This design was run with modified .lib files in place of the original ASAP7 PDK's. Gate delays, capacitances and power were changed (see the excerpt below), so these are not the results of the original ASAP7. The PDK's .lef, .gds and wire RC files are unchanged.

## config.mk

```make
export PLATFORM = asap7
export DESIGN_NAME = pll_dynphase_ctrl
export DESIGN_NICKNAME = d
export VERILOG_FILES = /design/src/rtl/pll_dynphase_ctrl.sv
export SDC_FILE = /design/constraint.sdc
export NUM_CORES = 1
export LEC_CHECK = 0
export BC_NLDM_LIB_FILES = /design/modified/asap7sc7p5t_AO_RVT_FF_nldm_211120.lib /design/modified/asap7sc7p5t_INVBUF_RVT_FF_nldm_220122.lib /design/modified/asap7sc7p5t_OA_RVT_FF_nldm_211120.lib /design/modified/asap7sc7p5t_SIMPLE_RVT_FF_nldm_211120.lib /design/modified/asap7sc7p5t_SEQ_RVT_FF_nldm_220123.lib
export BUFFER_PORTS_ARGS = -buffer_cell BUFx2_ASAP7_75t_R
export CAP_MARGIN = 20
export CELL_PAD_IN_SITES_DETAIL_PLACEMENT = 1
export CELL_PAD_IN_SITES_GLOBAL_PLACEMENT = 2
export CORE_ASPECT_RATIO = 0.7
export CORE_UTILIZATION = 30
export CORNER = BC
export DETAILED_ROUTE_END_ITERATION = 12
export PLACE_DENSITY = 0.66
export SYNTH_ARGS = -nofsm -noshare
export SYNTH_HDL_FRONTEND = slang
export SYNTH_SLANG_ARGS = --single-unit
```

## constraint.sdc

```tcl
# times in ps, capacitances in fF
create_clock -name clock -period 300 [get_ports clock]
set_clock_uncertainty 5 [all_clocks]
set_input_delay 0 -clock clock [delete_from_list [all_inputs] [get_ports clock]]
set_output_delay 0 -clock clock [all_outputs]
set_load 1 [all_outputs]
```

## src/rtl/pll_dynphase_ctrl.sv

```systemverilog
// Dynamic-phase and reset sequencer for an ECP5 EHXPLLL: power-up reset, lock
// qualification, lock-loss recovery and multi-step PHASESTEP requests per output.
module pll_dynphase_ctrl #(
  parameter int unsigned NUM_OUT       = 4,
  parameter int unsigned STEP_WIDTH    = 4,
  parameter int unsigned POS_WIDTH     = 6,
  parameter int unsigned RST_CYCLES    = 16,
  parameter int unsigned LOCK_STABLE   = 1024,
  parameter int unsigned SETUP_CYCLES  = 2,
  parameter int unsigned PULSE_CYCLES  = 4,
  parameter int unsigned SETTLE_CYCLES = 8
) (
  input  logic                           clock,
  input  logic                           reset,
  input  logic                           pll_locked,
  input  logic                           req_valid,
  output logic                           req_ready,
  input  logic [1:0]                     req_chan,
  input  logic                           req_dir,
  input  logic [STEP_WIDTH-1:0]          req_steps,
  output logic                           done,
  output logic                           err,
  output logic                           pll_rst,
  output logic [1:0]                     phasesel,
  output logic                           phasedir,
  output logic                           phasestep,
  output logic                           phaseloadreg,
  output logic                           pll_ready,
  output logic [NUM_OUT*POS_WIDTH-1:0]   phase_pos,
  output logic [7:0]                     lock_loss_cnt
);

  localparam int unsigned CntMax = LOCK_STABLE + RST_CYCLES + SETUP_CYCLES + PULSE_CYCLES +
                                   SETTLE_CYCLES;
  localparam int unsigned CntW   = $clog2(CntMax);

  typedef enum logic [2:0] {
    StRstHold, StWaitLock, StIdle, StSetup, StPulse, StSettle
  } state_e;

  state_e                state_q, state_d;
  logic [CntW-1:0]       cnt_q, cnt_d;
  logic [STEP_WIDTH-1:0] steps_q, steps_d;
  logic [1:0]            sel_q, sel_d;
  logic                  dir_q, dir_d;
  logic                  done_q, done_d;
  logic                  err_q, err_d;
  logic [7:0]            loss_q, loss_d;
  logic [POS_WIDTH-1:0]  pos_q [NUM_OUT];
  logic [POS_WIDTH-1:0]  pos_d [NUM_OUT];
  logic                  lock_s1_q, lock_s_q;
  logic                  active;

  always_ff @(posedge clock or posedge reset) begin
    if (reset) begin
      lock_s1_q <= 1'b0;
      lock_s_q  <= 1'b0;
    end else begin
      lock_s1_q <= pll_locked;
      lock_s_q  <= lock_s1_q;
    end
  end

  always_ff @(posedge clock or posedge reset) begin
    if (reset) begin
      state_q <= StRstHold;
      cnt_q   <= '0;
      steps_q <= '0;
      sel_q   <= '0;
      dir_q   <= 1'b0;
      done_q  <= 1'b0;
      err_q   <= 1'b0;
      loss_q  <= '0;
      for (int c = 0; c < NUM_OUT; c++) pos_q[c] <= '0;
    end else begin
      state_q <= state_d;
      cnt_q   <= cnt_d;
      steps_q <= steps_d;
      sel_q   <= sel_d;
      dir_q   <= dir_d;
      done_q  <= done_d;
      err_q   <= err_d;
      loss_q  <= loss_d;
      pos_q   <= pos_d;
    end
  end

  assign active = (state_q == StIdle) || (state_q == StSetup) ||
                  (state_q == StPulse) || (state_q == StSettle);

  always_comb begin
    state_d = state_q;
    cnt_d   = cnt_q;
    steps_d = steps_q;
    sel_d   = sel_q;
    dir_d   = dir_q;
    done_d  = 1'b0;
    err_d   = 1'b0;
    loss_d  = loss_q;
    pos_d   = pos_q;
    if (active && !lock_s_q) begin
      // A PLL reset restores the static phases, so tracked positions restart at zero.
      state_d = StRstHold;
      cnt_d   = '0;
      if (loss_q != 8'hff) loss_d = loss_q + 8'd1;
      for (int c = 0; c < NUM_OUT; c++) pos_d[c] = '0;
    end else begin
      case (state_q)
        StRstHold: begin
          if (cnt_q == CntW'(RST_CYCLES - 1)) begin
            state_d = StWaitLock;
            cnt_d   = '0;
          end else begin
            cnt_d = cnt_q + CntW'(1);
          end
        end
        StWaitLock: begin
          if (!lock_s_q) begin
            cnt_d = '0;
          end else if (cnt_q == CntW'(LOCK_STABLE - 1)) begin
            state_d = StIdle;
            cnt_d   = '0;
          end else begin
            cnt_d = cnt_q + CntW'(1);
          end
        end
        StIdle: begin
          if (req_valid) begin
            if ({30'd0, req_chan} >= NUM_OUT) begin
              err_d = 1'b1;
            end else if (req_steps == '0) begin
              done_d = 1'b1;
            end else begin
              sel_d   = req_chan;
              dir_d   = req_dir;
              steps_d = req_steps;
              cnt_d   = '0;
              state_d = StSetup;
            end
          end
        end
        StSetup: begin
          if (cnt_q == CntW'(SETUP_CYCLES - 1)) begin
            state_d = StPulse;
            cnt_d   = '0;
          end else begin
            cnt_d = cnt_q + CntW'(1);
          end
        end
        StPulse: begin
          if (cnt_q == CntW'(PULSE_CYCLES - 1)) begin
            state_d = StSettle;
            cnt_d   = '0;
            steps_d = steps_q - STEP_WIDTH'(1);
            for (int c = 0; c < NUM_OUT; c++) begin
              if (sel_q == 2'(c)) begin
                pos_d[c] = dir_q ? pos_q[c] + POS_WIDTH'(1) : pos_q[c] - POS_WIDTH'(1);
              end
            end
          end else begin
            cnt_d = cnt_q + CntW'(1);
          end
        end
        StSettle: begin
          if (cnt_q == CntW'(SETTLE_CYCLES - 1)) begin
            cnt_d = '0;
            if (steps_q != '0) begin
              state_d = StSetup;
            end else begin
              state_d = StIdle;
              done_d  = 1'b1;
            end
          end else begin
            cnt_d = cnt_q + CntW'(1);
          end
        end
        default: begin
          state_d = StRstHold;
          cnt_d   = '0;
        end
      endcase
    end
  end

  // Pin-level outputs decode the state directly so reset or abort releases PHASESTEP at once.
  always_comb begin
    phase_pos = '0;
    for (int c = 0; c < NUM_OUT; c++) phase_pos[c*POS_WIDTH +: POS_WIDTH] = pos_q[c];
  end

  assign pll_rst       = (state_q == StRstHold);
  assign phasestep     = (state_q != StPulse);
  assign phaseloadreg  = 1'b1;
  assign phasesel      = sel_q;
  assign phasedir      = dir_q;
  assign req_ready     = (state_q == StIdle);
  assign pll_ready     = active;
  assign done          = done_q;
  assign err           = err_q;
  assign lock_loss_cnt = loss_q;

endmodule

```

## asap7_excerpts/config.mk

```make
# Excerpt of asap7/config.mk
# The design's config.mk overrides what is set with ?=.
export DONT_USE_CELLS          = *x1p*_ASAP7* *xp*_ASAP7*
export DONT_USE_CELLS          += SDF* ICG*
export MIN_ROUTING_LAYER       ?= M2
export MIN_CLK_ROUTING_LAYER   ?= M4
export MAX_ROUTING_LAYER       ?= M7
```

## asap7_excerpts/tech.lef

```lef
# Excerpt of asap7/lef/asap7_tech_1x_201209.lef
LAYER M2
  TYPE ROUTING ;
  DIRECTION HORIZONTAL ;
  WIDTH 0.018 ;
  PITCH 0.045 0.036 ;
END M2
LAYER M3
  TYPE ROUTING ;
  DIRECTION VERTICAL ;
  PITCH 0.036 ;
  WIDTH 0.018 ;
END M3
LAYER M4
  TYPE ROUTING ;
  DIRECTION HORIZONTAL ;
  PITCH 0.048 ;
  WIDTH 0.024 ;
END M4
LAYER M5
  TYPE ROUTING ;
  DIRECTION VERTICAL ;
  PITCH 0.048 ;
  WIDTH 0.024 ;
END M5
LAYER M6
  TYPE ROUTING ;
  DIRECTION HORIZONTAL ;
  PITCH 0.064 ;
  WIDTH 0.032 ;
END M6
LAYER M7
  TYPE ROUTING ;
  DIRECTION VERTICAL ;
  PITCH 0.064 ;
  WIDTH 0.032 ;
  TYPE ROUTING ;
  DIRECTION VERTICAL ;
END M7
# Excerpt of asap7/lef/asap7sc7p5t_28_R_1x_220121a.lef
SITE asap7sc7p5t
  CLASS CORE ;
  SIZE 0.054 BY 0.270 ;
END asap7sc7p5t
```

## asap7_excerpts/setRC.tcl

```tcl
# Excerpt of asap7/setRC.tcl
# kohm/um and fF/um, for estimates until the routed wires are extracted.
set_layer_rc -layer M2 -resistance 4.62311E-02 -capacitance 1.84542E-01
set_layer_rc -layer M3 -resistance 3.63251E-02 -capacitance 1.53955E-01
set_layer_rc -layer M4 -resistance 2.03083E-02 -capacitance 1.89434E-01
set_layer_rc -layer M5 -resistance 1.93005E-02 -capacitance 1.71593E-01
set_layer_rc -layer M6 -resistance 1.18619E-02 -capacitance 1.76146E-01
set_layer_rc -layer M7 -resistance 1.25311E-02 -capacitance 1.47030E-01
set_wire_rc -signal -resistance 3.23151E-02 -capacitance 1.73323E-01
set_wire_rc -clock -resistance 5.13971E-02 -capacitance 1.44549E-01
```

## asap7_excerpts/modified/cells.lib

```liberty
/* modified .lib: these are not the original PDK's values */
/* Excerpt of the modified library that the flow read. It holds, for a selection of cell families,
   the type with the most total area after synthesis (run 1). Some cells of the worst setup path
   after layout (run 1) are included. Some of that path's arcs have their delay table, with only the
   index points near the path's slews and loads. Further tables are examples, with their first few
   index points only. Units and nominal conditions, the same in each file, are given once. Other
   cells, attributes and tables are omitted. */
/* /design/modified/asap7sc7p5t_AO_RVT_FF_nldm_211120.lib (modified) */
library (asap7sc7p5t_AO_RVT_FF_nldm_211120) {
  delay_model : table_lookup;
  capacitive_load_unit (1,ff);
  leakage_power_unit : "1pW";
  time_unit : "1ps";
  voltage_unit : "1V";
  input_threshold_pct_fall : 50;
  input_threshold_pct_rise : 50;
  nom_voltage : 0.77;
  output_threshold_pct_fall : 50;
  output_threshold_pct_rise : 50;
  slew_lower_threshold_pct_fall : 10;
  slew_lower_threshold_pct_rise : 10;
  slew_upper_threshold_pct_fall : 90;
  slew_upper_threshold_pct_rise : 90;
  lu_table_template (delay_template_7x7_x1) {
    variable_1 : input_net_transition;
    variable_2 : total_output_net_capacitance;
  }
  cell (AO21x1_ASAP7_75t_R) {
    area : 0.08748;
    leakage_power () {
      value : 37.7269;
    }
    pin (Y) {
      direction : output;
      function : "(A1 * A2) + (B)";
      timing () {
        related_pin : "A1";
        timing_sense : positive_unate;
        timing_type : combinational;
        cell_rise (delay_template_7x7_x1) {
          index_1 ("5, 10, 20");
          index_2 ("0.72, 1.44, 2.88");
          values ( \
            "13.1669, 15.5959, 19.9466", \
            "14.1044, 16.5374, 20.8823", \
            "15.6567, 18.1341, 22.5253" \
          );
        }
      }
    }
    pin (A1) {
      direction : input;
      capacitance : 0.632408;
    }
    pin (A2) {
      direction : input;
      capacitance : 0.646856;
    }
    pin (B) {
      direction : input;
      capacitance : 0.647152;
    }
  }
}
/* /design/modified/asap7sc7p5t_INVBUF_RVT_FF_nldm_220122.lib (modified) */
library (asap7sc7p5t_INVBUF_RVT_FF_nldm_211120) {
  lu_table_template (delay_template_7x7_x1) {
    variable_1 : input_net_transition;
    variable_2 : total_output_net_capacitance;
  }
  power_lut_template (power_template_7x7_x1) {
    variable_1 : input_transition_time;
    variable_2 : total_output_net_capacitance;
  }
  cell (BUFx2_ASAP7_75t_R) {
    area : 0.0729;
    leakage_power () {
      value : 46.9684;
    }
    pin (Y) {
      direction : output;
      function : "A";
      timing () {
        related_pin : "A";
        timing_sense : positive_unate;
        timing_type : combinational;
        cell_rise (delay_template_7x7_x1) {
          index_1 ("5, 10, 20");
          index_2 ("1.44, 2.88, 5.76");
          values ( \
            "14.5013, 17.1148, 21.749", \
            "16.2437, 18.8505, 23.4876", \
            "19.3317, 21.9222, 26.5475" \
          );
        }
      }
    }
    pin (A) {
      direction : input;
      capacitance : 0.502027;
    }
  }
  cell (INVx1_ASAP7_75t_R) {
    area : 0.04374;
    leakage_power () {
      value : 16.6343;
    }
    pin (Y) {
      direction : output;
      function : "!A";
      internal_power () {
        related_pin : "A";
        rise_power (power_template_7x7_x1) {
          index_1 ("5, 10, 20");
          index_2 ("0.72, 1.44");
          values ( \
            "0.145186, 0.149528", \
            "0.139789, 0.142403", \
            "0.141674, 0.142695" \
          );
        }
      }
    }
    pin (A) {
      direction : input;
      capacitance : 0.50595;
    }
  }
  cell (INVx2_ASAP7_75t_R) {
    area : 0.05832;
    pin (Y) {
      direction : output;
      function : "!A";
      timing () {
        related_pin : "A";
        timing_sense : negative_unate;
        timing_type : combinational;
        cell_rise (delay_template_7x7_x1) {
          index_1 ("40, 80");
          index_2 ("5.76, 11.52, 23.04");
          values ( \
            "19.0441, 27.3091, 41.1342", \
            "25.5898, 36.7718, 53.4995" \
          );
        }
      }
    }
    pin (A) {
      direction : input;
      capacitance : 0.977133;
    }
  }
}
/* /design/modified/asap7sc7p5t_OA_RVT_FF_nldm_211120.lib (modified) */
library (asap7sc7p5t_OA_RVT_FF_nldm_211120) {
  lu_table_template (delay_template_7x7_x1) {
    variable_1 : input_net_transition;
    variable_2 : total_output_net_capacitance;
  }
  cell (OA211x2_ASAP7_75t_R) {
    area : 0.11664;
    pin (Y) {
      direction : output;
      function : "(A1 * B * C) + (A2 * B * C)";
      timing () {
        related_pin : "A1";
        timing_sense : positive_unate;
        timing_type : combinational;
        cell_rise (delay_template_7x7_x1) {
          index_1 ("10, 20, 40");
          index_2 ("2.88, 5.76, 11.52, 23.04");
          values ( \
            "31.3448, 37.7115, 48.7835, 69.4461", \
            "35.0702, 41.413, 52.4928, 73.154", \
            "41.0938, 47.5121, 58.6245, 79.2538" \
          );
        }
      }
    }
    pin (A1) {
      direction : input;
      capacitance : 0.600694;
    }
    pin (A2) {
      direction : input;
      capacitance : 0.633165;
    }
    pin (B) {
      direction : input;
      capacitance : 0.485089;
    }
    pin (C) {
      direction : input;
      capacitance : 0.49646;
    }
  }
  cell (OAI21x1_ASAP7_75t_R) {
    area : 0.11664;
    leakage_power () {
      value : 59.5235;
    }
    pin (Y) {
      direction : output;
      function : "(!A1 * !A2) + (!B)";
    }
    pin (A1) {
      direction : input;
      capacitance : 1.37552;
    }
    pin (A2) {
      direction : input;
      capacitance : 1.1976;
    }
    pin (B) {
      direction : input;
      capacitance : 1.53057;
    }
  }
}
/* /design/modified/asap7sc7p5t_SIMPLE_RVT_FF_nldm_211120.lib (modified) */
library (asap7sc7p5t_SIMPLE_RVT_FF_nldm_250407) {
  lu_table_template (delay_template_7x7) {
    variable_1 : input_net_transition;
    variable_2 : total_output_net_capacitance;
  }
  power_lut_template (power_template_7x7) {
    variable_1 : input_transition_time;
    variable_2 : total_output_net_capacitance;
  }
  cell (AND2x2_ASAP7_75t_R) {
    area : 0.08748;
    cell_leakage_power : 88.6478;
    leakage_power () {
      value : 88.6478;
    }
    pin (Y) {
      direction : output;
      function : "(A * B)";
    }
    pin (A) {
      direction : input;
      capacitance : 0.51463;
    }
    pin (B) {
      direction : input;
      capacitance : 0.52508;
    }
  }
  cell (AND5x1_ASAP7_75t_R) {
    area : 0.11664;
    pin (Y) {
      direction : output;
      function : "(A * B * C * D * E)";
      timing () {
        related_pin : "D";
        timing_sense : positive_unate;
        timing_type : combinational;
        cell_rise (delay_template_7x7) {
          index_1 ("10, 20, 40, 80");
          index_2 ("5.76, 11.52");
          values ( \
            "43.2459, 59.0196", \
            "44.5566, 60.3103", \
            "46.6547, 62.4619", \
            "49.6883, 65.6613" \
          );
        }
      }
    }
    pin (A) {
      direction : input;
      capacitance : 0.514861;
    }
    pin (B) {
      direction : input;
      capacitance : 0.474145;
    }
    pin (C) {
      direction : input;
      capacitance : 0.47286;
    }
    pin (D) {
      direction : input;
      capacitance : 0.472567;
    }
    pin (E) {
      direction : input;
      capacitance : 0.509969;
    }
  }
  cell (FAx1_ASAP7_75t_R) {
    area : 0.20412;
    cell_leakage_power : 88.7123;
    leakage_power () {
      value : 88.7123;
    }
    pin (CON) {
      direction : output;
      function : "(!A * !B) + (!A * !CI) + (!B * !CI)";
      timing () {
        related_pin : "A";
        timing_sense : negative_unate;
        timing_type : combinational;
        cell_rise (delay_template_7x7) {
          index_1 ("5, 10, 20");
          index_2 ("0.72, 1.44, 2.88");
          values ( \
            "16.0126, 20.3216, 28.8451", \
            "17.5565, 21.88, 30.4288", \
            "20.3807, 24.704, 33.2743" \
          );
        }
      }
    }
    pin (SN) {
      direction : output;
      function : "(A * B * !CI) + (A * !B * CI) + (!A * B * CI) + (!A * !B * !CI)";
    }
    pin (A) {
      direction : input;
      capacitance : 2.10458;
    }
    pin (B) {
      direction : input;
      capacitance : 2.30924;
    }
    pin (CI) {
      direction : input;
      capacitance : 1.70083;
    }
  }
  cell (NAND2x1_ASAP7_75t_R) {
    area : 0.08748;
    cell_leakage_power : 51.116;
    leakage_power () {
      value : 51.116;
    }
    pin (Y) {
      direction : output;
      function : "(!A) + (!B)";
      timing () {
        related_pin : "A";
        timing_sense : negative_unate;
        timing_type : combinational;
        cell_rise (delay_template_7x7) {
          index_1 ("5, 10, 20");
          index_2 ("0.72, 1.44, 2.88");
          values ( \
            "6.2815, 7.90333, 11.0559", \
            "7.60912, 9.24064, 12.4147", \
            "9.95838, 11.8996, 15.1988" \
          );
        }
      }
    }
    pin (A) {
      direction : input;
      capacitance : 1.13293;
    }
    pin (B) {
      direction : input;
      capacitance : 1.13458;
    }
  }
  cell (NOR2x1_ASAP7_75t_R) {
    area : 0.08748;
    cell_leakage_power : 35.7809;
    leakage_power () {
      value : 35.7809;
    }
    pin (Y) {
      direction : output;
      function : "(!A * !B)";
      timing () {
        related_pin : "A";
        timing_sense : negative_unate;
        timing_type : combinational;
        cell_fall (delay_template_7x7) {
          index_1 ("20, 40, 80");
          index_2 ("5.76, 11.52, 23.04");
          values ( \
            "22.5221, 35.2713, 60.664", \
            "28.4691, 41.4307, 66.841", \
            "37.1943, 53.1231, 79.1682" \
          );
        }
      }
    }
    pin (A) {
      direction : input;
      capacitance : 0.871552;
    }
    pin (B) {
      direction : input;
      capacitance : 0.883352;
    }
  }
  cell (OR2x2_ASAP7_75t_R) {
    area : 0.08748;
    pin (Y) {
      direction : output;
      function : "(A) + (B)";
      timing () {
        related_pin : "A";
        timing_sense : positive_unate;
        timing_type : combinational;
        cell_rise (delay_template_7x7) {
          index_1 ("40, 80");
          index_2 ("1.44, 2.88, 5.76");
          values ( \
            "18.2082, 20.1007, 23.4227", \
            "22.7028, 24.696, 28.0573" \
          );
        }
      }
    }
    pin (A) {
      direction : input;
      capacitance : 0.505225;
    }
    pin (B) {
      direction : input;
      capacitance : 0.503397;
    }
  }
  cell (OR3x1_ASAP7_75t_R) {
    area : 0.08748;
    cell_leakage_power : 56.7892;
    leakage_power () {
      value : 56.7892;
    }
    pin (Y) {
      direction : output;
      function : "(A) + (B) + (C)";
    }
    pin (A) {
      direction : input;
      capacitance : 0.575252;
    }
    pin (B) {
      direction : input;
      capacitance : 0.539605;
    }
    pin (C) {
      direction : input;
      capacitance : 0.568716;
    }
  }
  cell (TIEHIx1_ASAP7_75t_R) {
    area : 0.04374;
    cell_leakage_power : 0.67458;
    leakage_power () {
      value : 0.67458;
    }
    pin (H) {
      direction : output;
      function : "1";
    }
  }
  cell (XNOR2x2_ASAP7_75t_R) {
    area : 0.16038;
    cell_leakage_power : 69.4643;
    leakage_power () {
      value : 69.4643;
    }
    pin (Y) {
      direction : output;
      function : "(A * B) + (!A * !B)";
      timing () {
        related_pin : "A";
        timing_sense : non_unate;
        timing_type : combinational;
        cell_rise (delay_template_7x7) {
          index_1 ("5, 10, 20");
          index_2 ("1.44, 2.88");
          values ( \
            "19.0765, 21.1625", \
            "20.1394, 22.2304", \
            "21.9999, 24.0882" \
          );
        }
      }
      internal_power () {
        related_pin : "B";
        rise_power (power_template_7x7) {
          index_1 ("5, 10");
          index_2 ("1.44, 2.88, 5.76");
          values ( \
            "0.858444, 0.871992, 0.883489", \
            "0.850243, 0.86298, 0.875181" \
          );
        }
      }
    }
    pin (A) {
      direction : input;
      capacitance : 1.10388;
    }
    pin (B) {
      direction : input;
      capacitance : 1.03463;
    }
  }
}
/* /design/modified/asap7sc7p5t_SEQ_RVT_FF_nldm_220123.lib (modified) */
library (asap7sc7p5t_SEQ_RVT_FF_nldm_220123) {
  lu_table_template (delay_template_7x7) {
    variable_1 : input_net_transition;
    variable_2 : total_output_net_capacitance;
  }
  power_lut_template (passive_power_template_7x1) {
    variable_1 : input_transition_time;
  }
  cell (DFFASRHQNx1_ASAP7_75t_R) {
    area : 0.37908;
    leakage_power () {
      value : 177.324;
    }
    pin (QN) {
      direction : output;
      function : "IQN";
      timing () {
        related_pin : "CLK";
        timing_sense : non_unate;
        timing_type : rising_edge;
        cell_rise (delay_template_7x7) {
          index_1 ("20, 40");
          index_2 ("5.76, 11.52");
          values ( \
            "65.6399, 83.6182", \
            "69.921, 87.8919" \
          );
        }
      }
    }
    pin (CLK) {
      direction : input;
      capacitance : 0.372332;
      internal_power () {
        when : "(!D * !RESETN * !SETN * !QN)";
        rise_power (passive_power_template_7x1) {
          index_1 ("5, 10, 20");
          values ( \
            "0.311085, 0.306584, 0.302224" \
          );
        }
      }
    }
    pin (D) {
      direction : input;
      capacitance : 0.461337;
    }
    pin (RESETN) {
      direction : input;
      capacitance : 0.594153;
    }
    pin (SETN) {
      direction : input;
      capacitance : 0.8617;
    }
    ff (IQN,IQNN) {
      clear : "!SETN";
      clocked_on : "CLK";
      next_state : "!D";
      preset : "!RESETN";
    }
  }
}
```

Results with the modified .lib:
**The excerpt's cells in the synthesized netlist (run 1)**

Cells by type:

| cell | count | area (sq um) |
|---|---|---|
| DFFASRHQNx1 | 56 | 21.228 |
| XNOR2x2 | 20 | 3.208 |
| INVx1 | 60 | 2.624 |
| AND2x2 | 25 | 2.187 |
| AO21x1 | 23 | 2.012 |
| NAND2x1 | 23 | 2.012 |
| OR3x1 | 21 | 1.837 |
| OAI21x1 | 15 | 1.750 |
| FAx1 | 7 | 1.429 |
| OA211x2 | 10 | 1.166 |
| NOR2x1 | 10 | 0.875 |
| BUFx2 | 10 | 0.729 |
| OR2x2 | 8 | 0.700 |
| AND5x1 | 2 | 0.233 |
| INVx2 | 2 | 0.117 |
| TIEHIx1 | 1 | 0.044 |
| types not in the excerpt (22) | 93 | 10.308 |
| all cells | 386 | 52.459 |

**Slew, load and delay along the final worst setup path (run 1)**

Extracted parasitics: loads include the wires, and delays are computed at the effective capacitance, not at the whole load.

- Path type: register -> register
- Launch clock arrival: 49.2 ps

Arcs:

| cell | pins | edge in and out | wire delay to the input (ps) | input slew (ps) | fanout | load capacitance (fF) | arc delay (ps) | arrival at the output (ps) |
|---|---|---|---|---|---|---|---|---|
| DFFASRHQNx1 | CLK->QN | rise->rise | 0.0 | 22.9 | 11 | 10.19 | 79.3 | 128.6 |
| NOR2x1 | A->Y | rise->fall | 0.9 | 78.6 | 6 | 6.62 | 38.6 | 168.1 |
| INVx2 | A->Y | fall->rise | 1.2 | 50.3 | 14 | 11.47 | 29.0 | 198.3 |
| OR2x2 | A->Y | rise->rise | 0.9 | 40.7 | 3 | 3.22 | 20.4 | 219.6 |
| OA211x2 | A1->Y | rise->rise | 0.3 | 11.1 | 6 | 5.82 | 37.9 | 257.8 |
| AND5x1 | D->Y | rise->rise | 0.5 | 31.2 | 1 | 0.66 | 31.7 | 290.1 |
| OR3x2 | C->Y | rise->rise | 0.1 | 11.9 | 1 | 0.58 | 10.5 | 300.6 |

- Arrival time: 300.6 ps
- Data required time: 333.7 ps
- Slack: 33.1 ps

Results with the modified .lib:
==> results.py, run 1 <==
metrics = {
    "timing": {
        "slew_headroom_pct": 53.0,
        "final_max_slew_viol_count": 0,
        "post-route-period-util_pct": 89.0,
        "tightest_slew_ps": 151,
        "setup_viol": 0,
        "hold_viol_final": 0,
        "period_minus_slack_ps": 267,
        "max_freq_ghz": 3.75,
        "timing.hold.ws_ps": 1.64,
        "tns_ps": 0,
        "grt_setup_unrepaired": "no",
    },
    "route": {
        "wl_per_cell_um": 1.90,
        "firstDrtPassIters": 4,
        "drt_iter0_markers": 139,
        "postRouteAntennaNets": 0,
        "detail_route.vias_per_cell": 6.52,
        "vias": 3906,
        "drcViolationCount": 0,
        "totalWireLength_um": 1140,
    },
    "grt": {
        "grt_use_total_pct": 6.05,
        "grt_pass1_vias": 3647,
        "grt_pass1_wl_um": 1820,
        "grt.overflow.total": 0,
        "grt_max_degree": 32,
    },
    "setup_path": {
        "critPathMaxFanout": 14,
        "cp-end-kind": "register",
        "r2r-start": "state_q[2]$_DFFE_PP0P_",
        "worstSetupPathType": "reg2reg",
        "critPathSlowestCell": "DFFASRHQNx1",
        "critPathTopFamily": "simple AND/OR/NAND/NOR gates",
        "cp.arrival_ps": 301,
        "path_buf_inv": 1,
        "cp.required_ps": 334,
        "crit_chain": "NOR2x1 > INVx2 > OR2x2 > OA211x2 > AND5x1 > OR3x2",
        "r2r_slack_ps": 33,
        "crit_path_start_kind": "register",
        "r2r_cells": 6,
        "r2r-end": "state_q[1]$_DFFE_PP0P_",
        "cp_slowest_stage_delay_ps": 79,
    },
    "cells_and_area": {
        "synthToLayoutAreaGrowth_pct": 20.0,
        "drive_above_1_share_pct": 36.0,
        "nets": 536,
        "antenna_cells": 0,
    },
    "floorplanning": {
        "start_util_pct": 30.8,
        "die-area_um2": 233,
        "die_w_um": 17.8,
        "std_cell_rows": 40,
        "coreArea_um2": 170,
        "die-height_um": 13.1,
        "pin_count": 53,
    },
    "worst_hold_path": {
        "hp-class": "in2async",
    },
    "run": {
        "cap_violations": 0,
    },
    "cts": {
        "cts_buffer_depth": 2,
        "holdBufCountCts": 30,
        "cts_tree": "done",
        "cts_resized": 0,
        "clk-insertion-delay-late_ps": 51,
        "ctsRootBufferMaster": "BUFx4",
        "postCtsSetupRepairBufs": 0,
        "cts.reportedPaths.clkPinSlew_ps": 25,
        "htree_levels": 2,
        "cts.sinks": 56,
        "cts_inserted_buffers": 5,
    },
    "synth": {
        "avgSynthCellArea_um2": 0.136,
        "synthAdderAreaFrac_pct": 2.72,
        "synthTopCellsByArea": "DFFASRHQNx1 40%, XNOR2x2 6.1%, INVx1 5.0%",
        "synth.top_cell.area_share_pct": 40.5,
        "synth_top_area_cell": "DFFASRHQNx1",
        "ys_seq_area_share_pct": 40.5,
        "yosys_warnings": 1,
        "postSynthCellCount": 386,
        "yosysUniqueCellTypes": 38,
        "synth-seq-cells": 56,
        "synth_area_um2": 52.5,
        "synth_comb_area_leader": "simple AND/OR/NAND/NOR gates",
        "synth-simple-area-share_pct": 25.2,
        "synth-xor-area-share_pct": 7.64,
        "synth_compound_area_share_pct": 15.1,
    },
    "power": {
        "swShare_pct": 33.0,
        "leakage_nw": 24.4,
        "pwr_density_cell_mw_per_mm2": 5030,
        "seq_power_share_pct": 48.7,
        "combPwrFrac_pct": 10.5,
        "worst_ir_drop_vdd_v": 0.00154,
        "p_int_mw": 0.212,
        "switchingPower_mw": 0.104,
        "clkPwrFrac_pct": 40.8,
    },
    "placed_design": {
        "port_buffers": 50,
        "place_congestion": 0.562,
        "dp_hpwl_um": 857,
    },
    "outcome": {
        "outcome": "completed",
    },
}
==> kinds of logic (layout without fill, tap and decap cells) <==
group	Yosys count	in the layout
simple gates	139	139
other cells	2	58
fa+ha+maj	7	7
compound gates	74	74
flops	56	56
xor+xnor	25	25
buf+inv	83	160
==> layer usage <==
metal / vias to the layer above / part of all wire, % / GRT usage [%] / routed length [um]
M5: 0 / 2.4 / 1.43 / 27
M2: 2256 / 47 / 15.4 / 533
M6: 0 / 0 / 0 / 0
M1: 1472 / - / - / -
M3: 142 / 45 / 11.0 / 513
M4: 36 / 5.4 / 1.77 / 61
M7: - / 0 / 0 / 0
==> per-stage QoR <==
step           setup WS (ps)  util (%)  cell area, um2  std cells  power (mW)
6_report                33.1      37.0            62.9        599       0.316
3_3_place_gp            39.2      35.2            60.0        561       0.185
2_1_floorplan           4.45         -            54.9        442       0.179
4_1_cts                 33.3      37.0            62.9        599       0.322
3_5_place_dp            34.8      35.2            60.0        561       0.185
5_1_grt                 25.0      37.0            62.9        599       0.332
==> layout make-up <==
cell class	instances	area, um2
tap	80	2.33
multi-input combinational	245	26.6
fill	1052	107
sequential	56	21.2
inverter	65	3.00
clock inverter	3	0.262
timing repair buffer	87	6.50
clock buffer	5	0.510
tie	58	2.54
==> worst max-delay path by stage <==
stage / startpoint / end / slack, ps / depth (start not counted)
after global routing: state_q[1]$_DFFE_PP0P_ / cnt_q[8]$_DFFE_PP0P_ / 25 / 7
after detailed placement: state_q[2]$_DFFE_PP0P_ / state_q[1]$_DFFE_PP0P_ / 35 / 6
after CTS: state_q[1]$_DFFE_PP0P_ / cnt_q[8]$_DFFE_PP0P_ / 33 / 7
final: state_q[2]$_DFFE_PP0P_ / state_q[1]$_DFFE_PP0P_ / 33 / 6
after global placement: state_q[1]$_DFFE_PP0P_ / steps_q[0]$_DFFE_PP0P_ / 39 / 7
after floorplan: phasedir$_DFFE_PP0P_ / phase_pos[23]$_DFFE_PP0P_ / 4 / 9
==> registers in the layout, summed over array words and instances, names as in the netlist, 2 cells and up <==
name / flops
cnt_q: 11
lock_loss_cnt: 8
phase_pos: 24
phasesel: 2
state_q: 3
steps_q: 4
==> layout by cell type, fill, tap and decap left out, types with 4 or more instances in the layout <==
master,n
BUFx2,80
INVx1,60
TIEHIx1,57
DFFASRHQNx1,56
AND2x2,25
NAND2x1,23
AO21x1,23
OR3x1,21
XNOR2x2,20
AND4x1,16
OAI21x1,15
AND3x1,14
OA21x2,13
NOR2x1,10
OA211x2,10
OR4x1,9
OR2x2,8
FAx1,7
AOI21x1,6
BUFx3,6
XOR2x2,5
OR5x1,5
BUFx4,5
INVx4,4
==> worst min-delay path, stage by stage <==
cell and delay, ps:
BUFx2 12, BUFx2 14, BUFx2 14, INVx1 55
==> Yosys cell counts <==
cell type and instances:
BUFx4f 1, XNOR2x2 20, OA22x2 2, OA21x2 13
AND3x1 14, OA33x2 1, OR3x2 1, OAI22x1 1
NAND2x1 23, TIEHIx1 1, AOI21x1 6, OR2x2 8
AO32x1 2, NOR3x1 1, INVx4 3, AO21x1 23
OR4x1 9, BUFx3 5, AND2x2 25, OA211x2 10
OR5x1 5, BUFx2 10, AND4x1 16, OR3x1 21
NAND3x1 2, FAx1 7, DFFASRHQNx1 56, OAI21x1 15
INVx1 60, AND5x2 1, TIELOx1 1, AND5x1 2
NOR2x1 10, XOR2x2 5, AO22x1 1, BUFx6f 2
INVx2 2, NAND2x2 1
==> power by group through the flow <==
stage / clock network (mW) / registers, mW / logic, mW
floorplan: 0 / 0.157 / 0.0223
global placement: 0 / 0.159 / 0.0260
detailed placement: 0 / 0.159 / 0.0259
CTS: 0.135 / 0.154 / 0.0331
global route: 0.142 / 0.154 / 0.0357
finish: 0.129 / 0.154 / 0.0331
(Power assumes the default switching activity.)
==> run 2: changes to the inputs <==
Settings changed: HOLD_SLACK_MARGIN set to 12.0, TNS_END_PERCENT set to 10.
Results with the modified .lib:
==> results.py, run 2 (synthesis gave the netlist of run 1 again) <==
metrics = {
    "power": {
        "clkPwrFrac_pct": 40.3,
        "swShare_pct": 32.8,
        "switchingPower_mw": 0.105,
        "power_mw": 0.319,
        "worst_ir_drop_vdd_v": 0.00155,
        "pwr_density_cell_mw_per_mm2": 5000,
        "seq_power_share_pct": 48.3,
        "p_int_mw": 0.214,
        "leakage_nw": 24.7,
        "combPwrFrac_pct": 11.4,
    },
    "grt": {
        "grt.overflow.total": 0,
        "grt_pass1_vias": 3702,
        "grt_use_total_pct": 6.13,
        "grt_pass1_wl_um": 1830,
        "grt_max_degree": 31,
    },
    "cells_and_area": {
        "stdcell_count": 611,
        "antenna_cells": 0,
        "drive_above_1_share_pct": 37.5,
        "fillers": 1062,
        "nets": 548,
        "synthToLayoutAreaGrowth_pct": 21.7,
        "final_common_cell": "BUFx2",
        "most-common-layout-cells": "92 x BUFx2, 60 x INVx1, 57 x TIEHIx1",
        "largest_reg_flops": 24,
        "design_area_um2": 63.8,
    },
    "timing": {
        "max_freq_ghz": 3.73,
        "post-route-period-util_pct": 89.4,
        "finalWorstSetupSlack_ps": 31.9,
        "hold_viol_final": 0,
        "tns_ps": 0,
        "period_minus_slack_ps": 268,
        "setup_viol": 0,
        "tightest_slew_ps": 92.3,
        "final_max_slew_viol_count": 0,
        "slew_headroom_pct": 71.1,
        "grt_setup_unrepaired": "no",
    },
    "placed_design": {
        "place_congestion": 0.562,
        "dp_slack_ps": 34.8,
        "dp_hpwl_um": 857,
        "port_buffers": 50,
        "dpl.cell_count": 561,
        "place_area_um2": 60.0,
    },
    "setup_path": {
        "cp-end-kind": "register",
        "r2r-end": "cnt_q[8]$_DFFE_PP0P_",
        "cp_slowest_stage_delay_ps": 67,
        "cp.arrival_ps": 299,
        "crit_start": "state_q[1]$_DFFE_PP0P_",
        "cp.required_ps": 330,
        "r2r-start": "state_q[1]$_DFFE_PP0P_",
        "critPathTopFamily": "simple AND/OR/NAND/NOR gates",
        "r2r_slack_ps": 32,
        "endpoint": "cnt_q[8]$_DFFE_PP0P_",
        "path_buf_inv": 2,
        "crit_chain": "BUFx3 > INVx1 > AND4x1 > NAND2x1 > NAND2x1 > OA21x2 > OA211x2",
        "crit_path_start_kind": "register",
        "cp.depth": 7,
        "critPathMaxFanout": 10,
        "critPathSlowestCell": "DFFASRHQNx1",
        "cpMostUsedCell": "NAND2x1",
        "worstSetupPathType": "reg2reg",
        "r2r_cells": 7,
    },
    "route": {
        "firstDrtPassIters": 3,
        "vias": 3973,
        "postRouteAntennaNets": 0,
        "wl_per_cell_um": 1.90,
        "drt_iter0_markers": 131,
        "detail_route.vias_per_cell": 6.50,
        "drcViolationCount": 0,
        "totalWireLength_um": 1160,
    },
    "cts": {
        "cts.sinks": 56,
        "htree_levels": 2,
        "clk-insertion-delay-late_ps": 51,
        "ctsRootBufferMaster": "BUFx4",
        "cts_tree": "done",
        "cts.reportedPaths.clkPinSlew_ps": 25,
        "cts_inserted_buffers": 5,
        "cts_buffer_depth": 2,
    },
    "run": {
        "cap_violations": 0,
    },
    "floorplanning": {
        "start_util_pct": 30.8,
        "pin_count": 53,
        "coreArea_um2": 170,
        "std_cell_rows": 40,
        "die_w_um": 17.8,
        "die-height_um": 13.1,
        "die-area_um2": 233,
    },
    "worst_hold_path": {
        "hp-class": "in2reg",
    },
    "outcome": {
        "outcome": "completed",
    },
}
-- run 2: cell count changes in the layout (fill, tap and decap cells not counted) --
cell and change:
BUFx2 +12
-- run 2: per-stage QoR --
step                      hold WS [ps]  utilization (%)
after floorplan                  -15.9                -
after global placement           -3.43             35.2
after detailed placement         -3.36             35.2
after CTS                         13.5             37.5
after global routing              14.3             37.5
final                             15.9             37.5
-- run 2: layout make-up --
cell class / instances / area, um2 / area share [%]
multi-input cells: 245 / 26.6 / 41.6
flip-flops and latches: 56 / 21.2 / 33.3
repair buffers: 99 / 7.38 / 11.6
inverters: 65 / 3.00 / 4.71
tie cells: 58 / 2.54 / 3.98
well taps: 80 / 2.33 / 3.66
clock buffers: 5 / 0.510 / 0.800
clock inverters: 3 / 0.262 / 0.411
-- run 2: power groups by stage --
| stage | Combinational, mW | Clock [mW] | Sequential, mW |
|---|---|---|---|
| detailed placement | 0.0259 | 0 | 0.159 |
| CTS | 0.0363 | 0.135 | 0.154 |
| floorplan | 0.0223 | 0 | 0.157 |
| finish | 0.0363 | 0.129 | 0.154 |
| global placement | 0.0260 | 0 | 0.159 |
| global route | 0.0391 | 0.142 | 0.154 |
-- run 2: worst min-delay path, stage by stage --
cell	delay, ps
BUFx2	12
BUFx2	14
BUFx2	16
NAND2x1	7
BUFx2	14
OA21x2	17
OAI22x1	8
-- run 2: repair_timing --
| item | 4_1_cts | 5_1_grt |
|---|---|---|
| endpoints found under the hold margin | 49 | 0 |
| setup buffers | 0 | 0 |
| hold buffers | 42 | 0 |
| gates resized for setup | 0 | 0 |
-- run 2: worst min-delay path by stage --
stage | start | endpoint | slack (ps) | cells after the start
floorplan | pll_locked | lock_s1_q$_DFF_PP0_ | -16 | 0
global placement | pll_locked | lock_s1_q$_DFF_PP0_ | -3 | 1
detailed placement | pll_locked | lock_s1_q$_DFF_PP0_ | -3 | 1
CTS | req_steps[3] | steps_q[3]$_DFFE_PP0P_ | 13 | 7
global route | req_dir | phasedir$_DFFE_PP0P_ | 14 | 6
finish | req_steps[3] | steps_q[3]$_DFFE_PP0P_ | 16 | 7
-- run 2: metal layers --
metal  wire length (um)  track usage, %  vias to the layer above  part of all wire [%]
M7                    0               0                        -                     0
M6                    0               0                        0                     0
M5                   27            1.43                        0                   2.3
M4                   67            1.77                       36                   5.8
M3                  515            11.2                      163                    44
M2                  550            15.7                     2278                    47
M1                    -               -                     1496                     -
